===== config.mk =====
export PLATFORM = asap7
export DESIGN_NAME = timer_bank_flat
export DESIGN_NICKNAME = d
export VERILOG_FILES = /design/src/rtl/timer_bank_if.sv /design/src/rtl/timer_bank.sv /design/src/flat_wrapper.sv
export SDC_FILE = /design/constraint.sdc
export NUM_CORES = 1
export LEC_CHECK = 0
export ABC_AREA = 1
export BUFFER_PORTS_ARGS = -buffer_cell BUFx2_ASAP7_75t_R
export CORE_MARGIN = 2
export CORE_UTILIZATION = 60
export CORNER = BC
export DETAILED_ROUTE_END_ITERATION = 8
export PLACE_DENSITY = 0.95
export SYNTH_ARGS = -nofsm -noshare
export SYNTH_HDL_FRONTEND = slang
export SYNTH_SLANG_ARGS = --single-unit

===== constraint.sdc =====
# times in ps, capacitances in fF
create_clock -name clk -period 330 [get_ports clk]
set_input_delay 16.5 -clock clk [delete_from_list [all_inputs] [get_ports clk]]
set_output_delay 16.5 -clock clk [all_outputs]
set_load 1 [all_outputs]

===== src/rtl/timer_bank_if.sv =====
// Control/status bundle for timer_bank: per-channel programming inputs and timer outputs.
interface timer_bank_if #(
    parameter int WIDTH      = 8,
    parameter int NUM_CH     = 4,
    parameter int PRESCALE_W = 8
);
    logic [NUM_CH*WIDTH-1:0] threshold;
    logic [NUM_CH-1:0]       mode;
    logic [NUM_CH-1:0]       start;
    logic [NUM_CH-1:0]       stop;
    logic [NUM_CH-1:0]       irq_clr;
    logic [PRESCALE_W-1:0]   prescale;
    logic [NUM_CH*WIDTH-1:0] count;
    logic [NUM_CH-1:0]       running;
    logic [NUM_CH-1:0]       done;
    logic [NUM_CH-1:0]       irq;
    logic                    tick;

    modport master (
        output threshold, mode, start, stop, irq_clr, prescale,
        input  count, running, done, irq, tick
    );

    modport slave (
        input  threshold, mode, start, stop, irq_clr, prescale,
        output count, running, done, irq, tick
    );
endinterface


===== src/rtl/timer_bank.sv =====
// Multi-channel programmable interval timer with per-channel one-shot/periodic mode.
// Optional shared prescaler enabled by defining TIMER_BANK_PRESCALE_EN.
module timer_bank #(
    parameter int WIDTH      = 8,
    parameter int NUM_CH     = 4,
    parameter int PRESCALE_W = 8
) (
    input logic         clk,
    input logic         reset,
    timer_bank_if.slave bus
);
    typedef enum logic {IDLE = 1'b0, RUN = 1'b1} state_t;

    localparam logic [WIDTH-1:0] ONE = WIDTH'(1);

    logic                          tick_w;
    state_t                        state_q [NUM_CH];
    logic [NUM_CH-1:0][WIDTH-1:0]  cnt_q;
    logic [NUM_CH-1:0][WIDTH-1:0]  thr_q;
    logic [NUM_CH-1:0]             mode_q;
    logic [NUM_CH-1:0]             done_q;
    logic [NUM_CH-1:0]             irq_q;

`ifdef TIMER_BANK_PRESCALE_EN
    logic [PRESCALE_W-1:0] pre_q;

    // A prescale drop below the current count wraps through 2^PRESCALE_W naturally.
    always_ff @(posedge clk) begin
        if (reset) begin
            pre_q <= '0;
        end else if (pre_q == bus.prescale) begin
            pre_q <= '0;
        end else begin
            pre_q <= pre_q + PRESCALE_W'(1);
        end
    end

    assign tick_w = (pre_q == bus.prescale);
`else
    logic unused_prescale;

    assign unused_prescale = ^bus.prescale;
    assign tick_w          = 1'b1;
`endif

    always_ff @(posedge clk) begin
        if (reset) begin
            for (int unsigned i = 0; i < NUM_CH; i++) begin
                state_q[i] <= IDLE;
            end
            cnt_q  <= '0;
            thr_q  <= '0;
            mode_q <= '0;
            done_q <= '0;
            irq_q  <= '0;
        end else begin
            for (int unsigned i = 0; i < NUM_CH; i++) begin
                done_q[i] <= 1'b0;
                // Completion below overrides this clear in the same cycle.
                if (bus.irq_clr[i]) begin
                    irq_q[i] <= 1'b0;
                end
                if (bus.start[i]) begin
                    thr_q[i]   <= bus.threshold[i*WIDTH +: WIDTH];
                    mode_q[i]  <= bus.mode[i];
                    cnt_q[i]   <= '0;
                    state_q[i] <= RUN;
                end else if (bus.stop[i]) begin
                    state_q[i] <= IDLE;
                end else if (state_q[i] == RUN && tick_w) begin
                    // thr_q of 0 compares against all-ones, giving a 2^WIDTH period.
                    if (cnt_q[i] == thr_q[i] - ONE) begin
                        cnt_q[i]  <= '0;
                        done_q[i] <= 1'b1;
                        irq_q[i]  <= 1'b1;
                        if (!mode_q[i]) begin
                            state_q[i] <= IDLE;
                        end
                    end else begin
                        cnt_q[i] <= cnt_q[i] + ONE;
                    end
                end
            end
        end
    end

    always_comb begin
        bus.running = '0;
        for (int unsigned i = 0; i < NUM_CH; i++) begin
            bus.running[i] = (state_q[i] == RUN);
        end
    end

    assign bus.count = cnt_q;
    assign bus.done  = done_q;
    assign bus.irq   = irq_q;
    assign bus.tick  = tick_w;
endmodule

===== src/flat_wrapper.sv =====
// flat-port wrapper written by rule: the top's interface ports become plain ports
module timer_bank_flat 
#(
    parameter int WIDTH      = 8,
    parameter int NUM_CH     = 4,
    parameter int PRESCALE_W = 8
)
  (clk, reset, bus_threshold, bus_mode, bus_start, bus_stop, bus_irq_clr, bus_prescale, bus_count, bus_running, bus_done, bus_irq, bus_tick);
  timer_bank_if #(.WIDTH(WIDTH), .NUM_CH(NUM_CH), .PRESCALE_W(PRESCALE_W)) bus_i ();
  input logic clk;
  input logic reset;
  input wire logic [$bits(bus_i.threshold)-1:0] bus_threshold;
  input wire logic [$bits(bus_i.mode)-1:0] bus_mode;
  input wire logic [$bits(bus_i.start)-1:0] bus_start;
  input wire logic [$bits(bus_i.stop)-1:0] bus_stop;
  input wire logic [$bits(bus_i.irq_clr)-1:0] bus_irq_clr;
  input wire logic [$bits(bus_i.prescale)-1:0] bus_prescale;
  output wire logic [$bits(bus_i.count)-1:0] bus_count;
  output wire logic [$bits(bus_i.running)-1:0] bus_running;
  output wire logic [$bits(bus_i.done)-1:0] bus_done;
  output wire logic [$bits(bus_i.irq)-1:0] bus_irq;
  output wire logic [$bits(bus_i.tick)-1:0] bus_tick;
  assign bus_i.threshold = bus_threshold;
  assign bus_i.mode = bus_mode;
  assign bus_i.start = bus_start;
  assign bus_i.stop = bus_stop;
  assign bus_i.irq_clr = bus_irq_clr;
  assign bus_i.prescale = bus_prescale;
  assign bus_count = bus_i.count;
  assign bus_running = bus_i.running;
  assign bus_done = bus_i.done;
  assign bus_irq = bus_i.irq;
  assign bus_tick = bus_i.tick;
  timer_bank #(.WIDTH(WIDTH), .NUM_CH(NUM_CH), .PRESCALE_W(PRESCALE_W)) u_core (.clk(clk), .reset(reset), .bus(bus_i));
endmodule

===== asap7_excerpts/config.mk =====
# Some lines of asap7/config.mk
# A value set with ?= is a default, which the design's own settings replace.
export DONT_USE_CELLS          = *x1p*_ASAP7* *xp*_ASAP7*
export DONT_USE_CELLS          += SDF* ICG*
export MIN_ROUTING_LAYER       ?= M2
export MIN_CLK_ROUTING_LAYER   ?= M4
export MAX_ROUTING_LAYER       ?= M7

===== asap7_excerpts/tech.lef =====
# Some lines of asap7/lef/asap7_tech_1x_201209.lef
LAYER M1
  TYPE ROUTING ;
  DIRECTION VERTICAL ;
  PITCH 0.036 ;
  WIDTH 0.018 ;
END M1
LAYER M2
  TYPE ROUTING ;
  DIRECTION HORIZONTAL ;
  WIDTH 0.018 ;
  PITCH 0.045 0.036 ;
END M2
LAYER M3
  TYPE ROUTING ;
  DIRECTION VERTICAL ;
  PITCH 0.036 ;
  WIDTH 0.018 ;
END M3
LAYER M4
  TYPE ROUTING ;
  DIRECTION HORIZONTAL ;
  PITCH 0.048 ;
  WIDTH 0.024 ;
END M4
LAYER M5
  TYPE ROUTING ;
  DIRECTION VERTICAL ;
  PITCH 0.048 ;
  WIDTH 0.024 ;
END M5
LAYER M6
  TYPE ROUTING ;
  DIRECTION HORIZONTAL ;
  PITCH 0.064 ;
  WIDTH 0.032 ;
END M6
LAYER M7
  TYPE ROUTING ;
  DIRECTION VERTICAL ;
  PITCH 0.064 ;
  WIDTH 0.032 ;
  TYPE ROUTING ;
  DIRECTION VERTICAL ;
END M7
# Some lines of asap7/lef/asap7sc7p5t_28_R_1x_220121a.lef
SITE asap7sc7p5t
  CLASS CORE ;
  SIZE 0.054 BY 0.270 ;
END asap7sc7p5t

===== asap7_excerpts/setRC.tcl =====
# Some lines of asap7/setRC.tcl
# Resistance in kohm and capacitance in fF, per um of wire. Final timing uses extracted values instead.
set_layer_rc -layer M2 -resistance 4.62311E-02 -capacitance 1.84542E-01
set_layer_rc -layer M3 -resistance 3.63251E-02 -capacitance 1.53955E-01
set_layer_rc -layer M4 -resistance 2.03083E-02 -capacitance 1.89434E-01
set_layer_rc -layer M5 -resistance 1.93005E-02 -capacitance 1.71593E-01
set_layer_rc -layer M6 -resistance 1.18619E-02 -capacitance 1.76146E-01
set_layer_rc -layer M7 -resistance 1.25311E-02 -capacitance 1.47030E-01
set_wire_rc -signal -resistance 3.23151E-02 -capacitance 1.73323E-01
set_wire_rc -clock -resistance 5.13971E-02 -capacitance 1.44549E-01

===== asap7_excerpts/cells.lib =====
/* An excerpt, not the whole library; the values are those that the flow read. Cells: for some kinds
   of gate, the type with the most instances after synthesis of the first run. It also covers part
   of the worst setup path after synthesis of the first run. Some of that path's arcs have their
   delay table, with only the index points near the path's slews and loads. Of an arc's conditions,
   only those that set its delay on the path are kept. The other tables are samples, cut to their
   first index points. All files have the units and conditions of the first. Other cells, attributes
   and tables are omitted. */
/* asap7/lib/NLDM/asap7sc7p5t_INVBUF_RVT_FF_nldm_220122.lib.gz */
library (asap7sc7p5t_INVBUF_RVT_FF_nldm_211120) {
  delay_model : table_lookup;
  capacitive_load_unit (1,ff);
  leakage_power_unit : "1pW";
  time_unit : "1ps";
  voltage_unit : "1V";
  input_threshold_pct_fall : 50;
  input_threshold_pct_rise : 50;
  nom_temperature : 0;
  nom_voltage : 0.77;
  output_threshold_pct_fall : 50;
  output_threshold_pct_rise : 50;
  slew_lower_threshold_pct_fall : 10;
  slew_lower_threshold_pct_rise : 10;
  slew_upper_threshold_pct_fall : 90;
  slew_upper_threshold_pct_rise : 90;
  operating_conditions (PVT_0P77V_0C) {
    process : 1;
    temperature : 0;
    voltage : 0.77;
  }
  cell (INVx1_ASAP7_75t_R) {
    area : 0.04374;
    leakage_power () {
      value : 32.6162;
    }
    pin (Y) {
      direction : output;
      function : "!A";
    }
    pin (A) {
      direction : input;
      capacitance : 0.683716;
    }
  }
}
/* asap7/lib/NLDM/asap7sc7p5t_SIMPLE_RVT_FF_nldm_211120.lib.gz */
library (asap7sc7p5t_SIMPLE_RVT_FF_nldm_250407) {
  lu_table_template (delay_template_7x7) {
    variable_1 : input_net_transition;
    variable_2 : total_output_net_capacitance;
  }
  power_lut_template (power_template_7x7) {
    variable_1 : input_transition_time;
    variable_2 : total_output_net_capacitance;
  }
  cell (NAND2x1_ASAP7_75t_R) {
    area : 0.08748;
    cell_leakage_power : 73.0228;
    leakage_power () {
      value : 73.0228;
    }
    pin (Y) {
      direction : output;
      function : "(!A) + (!B)";
      internal_power () {
        related_pin : "B";
        rise_power (power_template_7x7) {
          index_1 ("5, 10, 20");
          index_2 ("0.72, 1.44, 2.88");
          values ( \
            "0.258992, 0.283162, 0.305277", \
            "0.236216, 0.257186, 0.281577", \
            "0.228164, 0.240709, 0.257539" \
          );
        }
      }
    }
    pin (A) {
      direction : input;
      capacitance : 1.07898;
    }
    pin (B) {
      direction : input;
      capacitance : 1.08055;
    }
  }
  cell (NAND3x2_ASAP7_75t_R) {
    area : 0.2916;
    pin (Y) {
      direction : output;
      function : "(!A) + (!B) + (!C)";
      timing () {
        related_pin : "A";
        timing_sense : negative_unate;
        timing_type : combinational;
        cell_rise (delay_template_7x7) {
          index_1 ("20, 40, 80");
          index_2 ("1.44, 2.88, 5.76, 11.52");
          values ( \
            "11.4915, 14.1875, 18.5609, 26.5269", \
            "15.1197, 18.5901, 24.2868, 33.3329", \
            "20.6419, 25.1216, 32.5925, 44.3889" \
          );
        }
      }
    }
    pin (A) {
      direction : input;
      capacitance : 2.8911;
    }
    pin (B) {
      direction : input;
      capacitance : 2.82094;
    }
    pin (C) {
      direction : input;
      capacitance : 2.6173;
    }
  }
  cell (NOR2x2_ASAP7_75t_R) {
    area : 0.1458;
    pin (Y) {
      direction : output;
      function : "(!A * !B)";
      timing () {
        related_pin : "A";
        timing_sense : negative_unate;
        timing_type : combinational;
        cell_rise (delay_template_7x7) {
          index_1 ("10, 20");
          index_2 ("5.76, 11.52");
          values ( \
            "13.8147, 21.2859", \
            "16.1739, 23.7155" \
          );
        }
      }
    }
    pin (A) {
      direction : input;
      capacitance : 2.10831;
    }
    pin (B) {
      direction : input;
      capacitance : 2.22658;
    }
  }
  cell (XOR2x1_ASAP7_75t_R) {
    area : 0.17496;
    pin (Y) {
      direction : output;
      function : "(A * !B) + (!A * B)";
      timing () {
        related_pin : "A";
        timing_sense : positive_unate;
        timing_type : combinational;
        when : "!B";
        cell_rise (delay_template_7x7) {
          index_1 ("20, 40");
          index_2 ("0.72, 1.44");
          values ( \
            "16.7442, 18.8103", \
            "19.9929, 22.0426" \
          );
        }
      }
    }
    pin (A) {
      direction : input;
      capacitance : 1.70045;
    }
    pin (B) {
      direction : input;
      capacitance : 1.69692;
    }
  }
}
/* asap7/lib/NLDM/asap7sc7p5t_SEQ_RVT_FF_nldm_220123.lib */
library (asap7sc7p5t_SEQ_RVT_FF_nldm_220123) {
  lu_table_template (delay_template_7x7) {
    variable_1 : input_net_transition;
    variable_2 : total_output_net_capacitance;
  }
  power_lut_template (passive_power_template_7x1) {
    variable_1 : input_transition_time;
  }
  cell (DFFHQNx1_ASAP7_75t_R) {
    area : 0.2916;
    leakage_power () {
      value : 150.698;
    }
    pin (QN) {
      direction : output;
      function : "IQN";
      timing () {
        related_pin : "CLK";
        timing_sense : non_unate;
        timing_type : rising_edge;
        cell_fall (delay_template_7x7) {
          index_1 ("5, 10");
          index_2 ("5.76, 11.52");
          values ( \
            "50.4255, 65.2031", \
            "51.954, 66.7169" \
          );
        }
      }
    }
    pin (CLK) {
      direction : input;
      capacitance : 0.52201;
      internal_power () {
        when : "(!D * !QN)";
        fall_power (passive_power_template_7x1) {
          index_1 ("5, 10");
          values ( \
            "0.729938, 0.724046" \
          );
        }
      }
    }
    pin (D) {
      direction : input;
      capacitance : 0.62135;
    }
    ff (IQN,IQNN) {
      clocked_on : "CLK";
      next_state : "!D";
    }
  }
}

* Cells and area after synthesis of the first run, for the excerpt's cell types
** Cells by type
- INVx1 :: count 109, area of all instances 4.768 µm²
- DFFHQNx1 :: count 80, area of all instances 23.328 µm²
- NAND2x1 :: count 73, area of all instances 6.386 µm²
- NAND3x2 :: count 4, area of all instances 1.166 µm²
- NOR2x2 :: count 4, area of all instances 0.583 µm²
- XOR2x1 :: count 1, area of all instances 0.175 µm²
- other types (26) :: count 342, area of all instances 39.556 µm²
- all cells :: count 613, area of all instances 75.962 µm²

* Worst setup path after synthesis of the first run, arc by arc
OpenSTA, ideal clock, no wires.
** Launch
- Path type :: register to register
- Launch clock arrival :: 0.0 ps
** Arcs
- DFFHQNx1 :: pins CLK->QN, edges rise->fall, input transition 0.0 ps, load 6.32 fF, arc delay 50.3 ps, output arrival 50.3 ps
- NAND2x2 :: pins B->Y, edges fall->rise, input transition 40.8 ps, load 4.79 fF, arc delay 21.1 ps, output arrival 71.5 ps
- NOR2x2 :: pins B->Y, edges rise->fall, input transition 25.4 ps, load 8.09 fF, arc delay 19.9 ps, output arrival 91.4 ps
- NAND3x2 :: pins A->Y, edges fall->rise, input transition 25.6 ps, load 4.20 fF, arc delay 17.6 ps, output arrival 109.0 ps
- XOR2x1 :: pins A->Y, edges rise->rise, input transition 28.6 ps, load 0.92 fF, arc delay 18.7 ps, output arrival 127.7 ps
- XOR2x2 :: pins A->Y, edges rise->rise, input transition 14.8 ps, load 3.34 fF, arc delay 29.6 ps, output arrival 157.2 ps
- INVx3 :: pins A->Y, edges rise->fall, input transition 14.7 ps, load 4.69 fF, arc delay 9.1 ps, output arrival 166.4 ps
- NOR2x2 :: pins A->Y, edges fall->rise, input transition 11.2 ps, load 8.28 fF, arc delay 17.4 ps, output arrival 183.7 ps
- AND3x2 :: pins A->Y, edges rise->rise, input transition 28.7 ps, load 0.62 fF, arc delay 24.1 ps, output arrival 207.9 ps
** End of the path
- Data arrival time :: 207.9 ps
- Required time :: 314.8 ps
- Slack :: 106.9 ps

==> impl_metrics.csv, run 1 <==
group,metric,value,unit
status,status,"finished clean",
routing,viasPerCell,6.51,
routing,wl_m4,160,um
finish,utilization,75.5,%
clock_tree,cts_buffer_depth,2,
critical_path,r2r_start,"u_core.thr_q[17]",
clock_tree,cts_setup_buffers,0,
critical_path,rr_worst_depth,10,
clock_tree,htree_levels,3,
synth,synth.top_cell.area_share,30.7,%
sta,setup_viol,0,
routing,drt-initial-drc-count,106,
critical_path,slowest_stage,"DFFHQNx1",
sta,max_freq,4.14,GHz
sta,fin_crit_sh,73.2,%
critical_path,path_max_fanout,8,
finish,antennaDiodeCount,0,
synth,syn-num-nets,671,
synth,syn_area,76.0,um^2
placement,dp.cells,772,
finish,final-seq-area,23.3,um^2
sta,hold_slack,1.42,ps
critical_path,reg2reg_setup_slack,89,ps
critical_path,r2r_end,"u_core.bus.done[2]",
synth,yosysWarningCount,1,
sta,finalCriticalPeriod,241,ps
sta,maxSlewHeadroom,69.8,%
synth,synth_area_leaders,"DFFHQNx1 31%, NAND2x1 8.4%, NOR2x1 8.2%",
placement,port_buffers,93,
finish,fill_cells,471,
finish,area_growth,23.0,%
routing,ant_nets,0,
global_routing,grt_overflow,0,
sta,worstMarginPinSlew,96.5,ps
synth,yosys.cell_types.count,32,
floorplan,placeableCoreArea,124,um^2
critical_path,path_class,"flop to flop",
critical_path,critPathMaxStageDelay,58,ps
critical_path,worst_ep_arrival_time,283,ps
floorplan,ios,103,
worst_hold_path,min_from,"bus_threshold[0]",
synth,syn_inst,613,
sta,hold_violations,0,
global_routing,grt_pass1_vias,5651,
floorplan,initial_core_util,61.4,%
sta,drv_slew,0,
placement,dp_hpwl,1.19,mm
floorplan,std_cell_rows,41,
synth,yosys.area.top_type,"DFFHQNx1",
clock_tree,cts_buffers,9,
global_routing,grt_pass1_wl,2.64,mm
routing,wirelength_m2,565,um
clock_tree,cts_tree,"built",
synth,syn_avg_cell_area,0.124,um^2
finish,multi_input_area,46.0,um^2
power_and_ir_drop,p_leak,56.4,nW
global_routing,grt_use_total,8.70,%
global_routing,grt_max_degree,17,
floorplan,fp.dieW,15.3,um
sta,setup_tns,0,ps
synth,yosys_register_bits,80,
placement,gp_congestion,0.536,
worst_hold_path,hold_path_end,"u_core.thr_q[0]",
floorplan,die_y,15.3,um
worst_hold_path,worstHoldPathType,"input pin to flop",
clock_tree,clkTransAtPathRegs,20,ps
finish,layout.cells.non_filler,890,
power_and_ir_drop,ir_worst_vdd,5.37,mV
routing,m3_length,884,um
sta,fin_skew,3.52,ps
critical_path,path_common_cell,"NAND2x1",
critical_path,cp_data_required_time,371,ps
worst_hold_path,min_delay_path_depth,4,
floorplan,dieArea,233,um^2
routing,wl_per_cell,1.88,um
critical_path,end_kind,"flop",
critical_path,cp-start-kind,"flop",
sta,rsz0062_at_grt,"no",
power_and_ir_drop,p_per_area,9620,nW/um^2
clock_tree,cts-root-buf,"BUFx4",
routing,first_pass_iters,4,
critical_path,path_cells,"NAND2x2 -> NOR2x2 -> NAND2x1 -> NAND3x1 -> NAND2x1 -> NAND2x1 -> NOR2x1 -> NAND2x2 -> NOR2x2 -> AND3x2",
clock_tree,cts.sinks,80,
synth,ys_seq_area_share,30.7,%
routing,route.detailed.drc,0,
finish,drive_above_1_share,35.8,%
run,cap_violations,0,
finish,nets,861,
routing,num_vias,5796,
clock_tree,clk_latency,49,ps
routing,finalWirelength,1.68,mm
## Yosys cell counts
cell type / count
NAND2x1: 73
INVx8: 1
INVx4: 1
OAI22x1: 3
AND2x2: 13
INVx1: 109
OR2x2: 2
BUFx6f: 1
OA21x2: 5
TIEHIx1: 1
XOR2x2: 32
DFFHQNx1: 80
NAND2x2: 4
NAND3x2: 4
AO21x1: 19
XNOR2x2: 6
NOR2x1: 71
AND3x1: 8
OAI21x1: 31
OR4x1: 8
AO22x1: 36
XOR2x1: 1
AND3x2: 1
AOI21x1: 38
INVx3: 2
INVx2: 2
NOR2x2: 4
NOR3x1: 14
BUFx2: 16
NAND3x1: 25
AOI22x1: 1
AND4x1: 1
## where the power goes
group          leakage (nW)  internal, mW  switching (mW)
Sequential             13.1         0.376          0.0158
Combinational          41.6         0.100           0.120
Clock                  1.72         0.155           0.131
Total                  56.4         0.631           0.268
## registers in the layout (all words and copies together) (netlist names)
| name | cells |
|---|---|
| u_core.thr_q | 32 |
| u_core.bus.irq | 4 |
| u_core.bus.done | 4 |
| u_core.mode_q | 4 |
| u_core.state_q | 4 |
| u_core.bus.count | 32 |
## how the worst max path moves through the flow
stage | start | end | cells after the start | slack (ps)
3_3_place_gp | u_core.thr_q[17] | u_core.bus.done[2] | 10 | 96
2_1_floorplan | u_core.thr_q[17] | u_core.bus.done[2] | 8 | 107
3_5_place_dp | u_core.thr_q[17] | u_core.bus.done[2] | 10 | 91
5_1_grt | u_core.thr_q[17] | u_core.bus.done[2] | 10 | 83
4_1_cts | u_core.thr_q[17] | u_core.bus.done[2] | 10 | 95
6_report | u_core.thr_q[17] | u_core.bus.done[2] | 10 | 89
## kinds of logic after synthesis
kind of cell,synth area share [%]
AND/OR/NAND/NOR,31.9
other,0.0576
buffers and inverters,8.66
XOR/XNOR,8.25
flip-flops,30.7
AO/OA/AOI/OAI,20.4
## critical path: cells and delay by family (launching register included)
family	cells	cell delay, ps
and+or+nand+nor	10	172
DFF	1	58
## metal layers
layer  track usage (%)  part of all wire [%]  vias to the layer above
M6                   0                     0                        0
M5                2.53                   4.0                        0
M3                19.5                    53                      319
M1                   -                     -                     2325
M2                16.6                    34                     3080
M4                3.35                   9.5                       72
M7                   0                     0                        -
## layout by cell type (no fill, tap or decap), types with 2 or more instances in the layout
master    instances
BUFx4f            3
AO21x1           19
NOR3x1           14
XOR2x2           32
NOR2x1           71
XNOR2x2           6
OA21x2            5
BUFx2           197
AND2x2           13
AND3x1            8
AO22x1           36
OAI21x1          31
NAND2x2           4
NAND3x1          25
AOI21x1          38
NAND2x1          73
NAND3x2           4
NOR2x2            4
BUFx4             9
INVx1           109
OR4x1             8
INVx2             2
OR2x2             2
INVx3             2
OAI22x1           3
DFFHQNx1         80
## layout make-up
cell class,count,area share [%]
Tap cell,82,2.56
Tie cell,1,0.0468
Multi-Input combinational cell,400,49.3
Sequential cell,80,25.0
Inverter,115,5.63
Clock buffer,16,2.23
Timing Repair Buffer,196,15.3
## metrics by stage
step / total power, mW / area [um^2] / setup slack, ps
floorplan: 0.571 / 76.0 / 107
global placement: 0.592 / 83.9 / 96.0
detailed placement: 0.597 / 83.9 / 90.6
CTS: 0.893 / 92.7 / 94.6
global route: 0.918 / 93.4 / 83.4
finish: 0.899 / 93.4 / 88.5
## timing repair
item / CTS / global route
hold buffers: 92 / 10
resized for setup: 0 / 0
hold endpoints to repair: 45 / 10
Power figures use the tool's default switching activity.
==> run 2, diff against run 1 <==
Settings changed: CORE_UTILIZATION 60 to 57, PLACE_DENSITY 0.95 to 0.93.
Clock period 330 ps to 245 ps, I/O delays scaled along.
==> impl_metrics.csv, run 2 (synthesis gave the netlist of run 1 again) <==
group,metric,value,unit
floorplan,die_y,15.5,um
sta,maxSlewHeadroom,69.9,%
critical_path,cp_data_required_time,286,ps
clock_tree,clkTransAtPathRegs,21,ps
placement,port_buffers,93,
sta,worstMarginPinSlew,96.4,ps
clock_tree,cts_buffers,9,
sta,hold_slack,2.83,ps
sta,setup_slack,10.7,ps
routing,viasPerCell,6.48,
clock_tree,clk_latency,49,ps
placement,gp_congestion,0.536,
floorplan,dieArea,242,um^2
critical_path,critPathBufInv,1,
global_routing,grt_use_total,9.15,%
clock_tree,ctsResizeCount,0,
critical_path,path_max_fanout,8,
routing,first_pass_iters,4,
power_and_ir_drop,ir_worst_vdd,6.34,mV
critical_path,path_common_cell,"NOR2x2",
critical_path,slowest_stage,"DFFHQNx1",
routing,ant_nets,0,
routing,wl_m4,160,um
floorplan,initial_core_util,58.5,%
sta,setup_tns,0,ps
sta,rsz0062_at_grt,"no",
critical_path,rr_worst_depth,8,
routing,route.detailed.drc,0,
floorplan,ios,103,
finish,mostFrequentLayoutCells,"226 x BUFx2, 109 x INVx1, 80 x DFFHQNx1",
finish,drive_above_1_share,38.6,%
finish,antennaDiodeCount,0,
routing,drt-initial-drc-count,100,
floorplan,placeableCoreArea,130,um^2
global_routing,grt_pass1_vias,6033,
routing,m3_length,984,um
power_and_ir_drop,p_leak,59.2,nW
finish,nets,898,
floorplan,std_cell_rows,42,
routing,finalWirelength,1.81,mm
routing,num_vias,6019,
clock_tree,cts_buffer_depth,2,
sta,finalCriticalPeriod,234,ps
critical_path,path_cells,"NAND2x2 -> NOR2x2 -> NAND3x2 -> XOR2x1 -> XOR2x2 -> INVx3 -> NOR2x2 -> AND3x2",
critical_path,r2r_start,"u_core.thr_q[16]",
critical_path,end_kind,"flop",
critical_path,reg2reg_setup_slack,11,ps
clock_tree,cts.sinks,80,
placement,dp_hpwl,1.21,mm
power_and_ir_drop,p_per_area,13400,nW/um^2
global_routing,grt_pass1_wl,2.92,mm
critical_path,critical_path.top_delay_family,"simple AND/OR/NAND/NOR gates",
critical_path,critPathMaxStageDelay,54,ps
critical_path,crit_start,"u_core.thr_q[16]",
critical_path,crit_cells,8,
global_routing,grt_max_degree,16,
sta,fin_skew,3.57,ps
critical_path,path_class,"flop to flop",
status,status,"finished clean",
sta,fin_crit_sh,95.6,%
sta,drv_slew,0,
run,cap_violations,0,
critical_path,worst_ep_arrival_time,275,ps
clock_tree,cts-root-buf,"BUFx4",
global_routing,grt_overflow,0,
sta,setup_viol,0,
clock_tree,htree_levels,3,
sta,max_freq,4.27,GHz
placement,dp_slack,11.0,ps
critical_path,r2r_end,"u_core.bus.done[2]",
finish,area_growth,27.3,%
routing,wirelength_m2,604,um
routing,wl_per_cell,1.95,um
worst_hold_path,worstHoldPathType,"input pin to flop",
clock_tree,cts_tree,"built",
finish,layout_commonest_cell,"BUFx2",
floorplan,fp.dieW,15.5,um
sta,hold_violations,0,
critical_path,crit_end,"u_core.bus.done[2]",
critical_path,cp-start-kind,"flop",
==> run 2: cell count changes in the layout (fill, tap and decap cells not counted) <==
cell and delta:
BUFx2 +29, BUFx3 +8, BUFx4f -3, BUFx12 +1
BUFx24 +1, INVx5 +1
==> run 2: layout make-up <==
class                           instances  area [um^2]
Clock buffer                           15         2.41
Tap cell                               84         2.45
Clock inverter                          1        0.102
Timing Repair Buffer                  233         17.1
Sequential cell                        80         23.3
Multi-Input combinational cell        400         46.0
Tie cell                                1       0.0437
Fill cell                             523         33.1
Inverter                              115         5.26
==> run 2: layer usage <==
layer / share of wire [%] / global-route usage, % / up-vias
M3: 54 / 20.9 / 349
M2: 33 / 17.1 / 3204
M1: - / - / 2400
M6: 0 / 0 / 0
M7: 0 / 0 / -
M4: 8.8 / 3.55 / 66
M5: 3.3 / 2.40 / 0
==> run 2: per-stage QoR <==
stage	total power, mW	utilization (%)	instances	instance area, um^2
floorplan	0.769	-	613	76.0
global placement	0.803	65.2	782	84.7
detailed placement	0.809	65.2	782	84.7
CTS	1.29	74.4	928	96.7
global route	1.32	74.5	929	96.7
finish	1.29	74.5	929	96.7
==> run 2: repair_timing <==
action	4_1_cts	5_1_grt
hold endpoints to repair	51	5
hold buffers	130	1
endpoints found under the setup margin	0	0
setup buffers	0	0
==> run 2: worst reg2reg max path, stage delays in order (launching register included) <==
cell	delay (ps)
DFFHQNx1	54
NAND2x2	24
NOR2x2	21
NAND3x2	21
XOR2x1	20
XOR2x2	30
INVx3	10
NOR2x2	20
AND3x2	27
==> run 2: worst min-delay path by stage <==
stage                        start                end  slack [ps]  cells past startpoint
CTS                   bus_start[3]  u_core.state_q[3]         0.1                      5
global placement    bus_irq_clr[3]  u_core.bus.irq[3]          20                      2
global route        bus_irq_clr[1]  u_core.bus.irq[1]           1                      5
finish              bus_irq_clr[3]  u_core.bus.irq[3]           3                      5
floorplan           bus_irq_clr[1]  u_core.bus.irq[1]           8                      1
detailed placement  bus_irq_clr[3]  u_core.bus.irq[3]          21                      2
==> run 2: report_power, final <==
part	leakage, nW	switching (mW)	internal (mW)
Clock	2.22	0.187	0.264
Sequential	13.1	0.0193	0.506
Combinational	43.9	0.170	0.147
Total	59.2	0.376	0.917
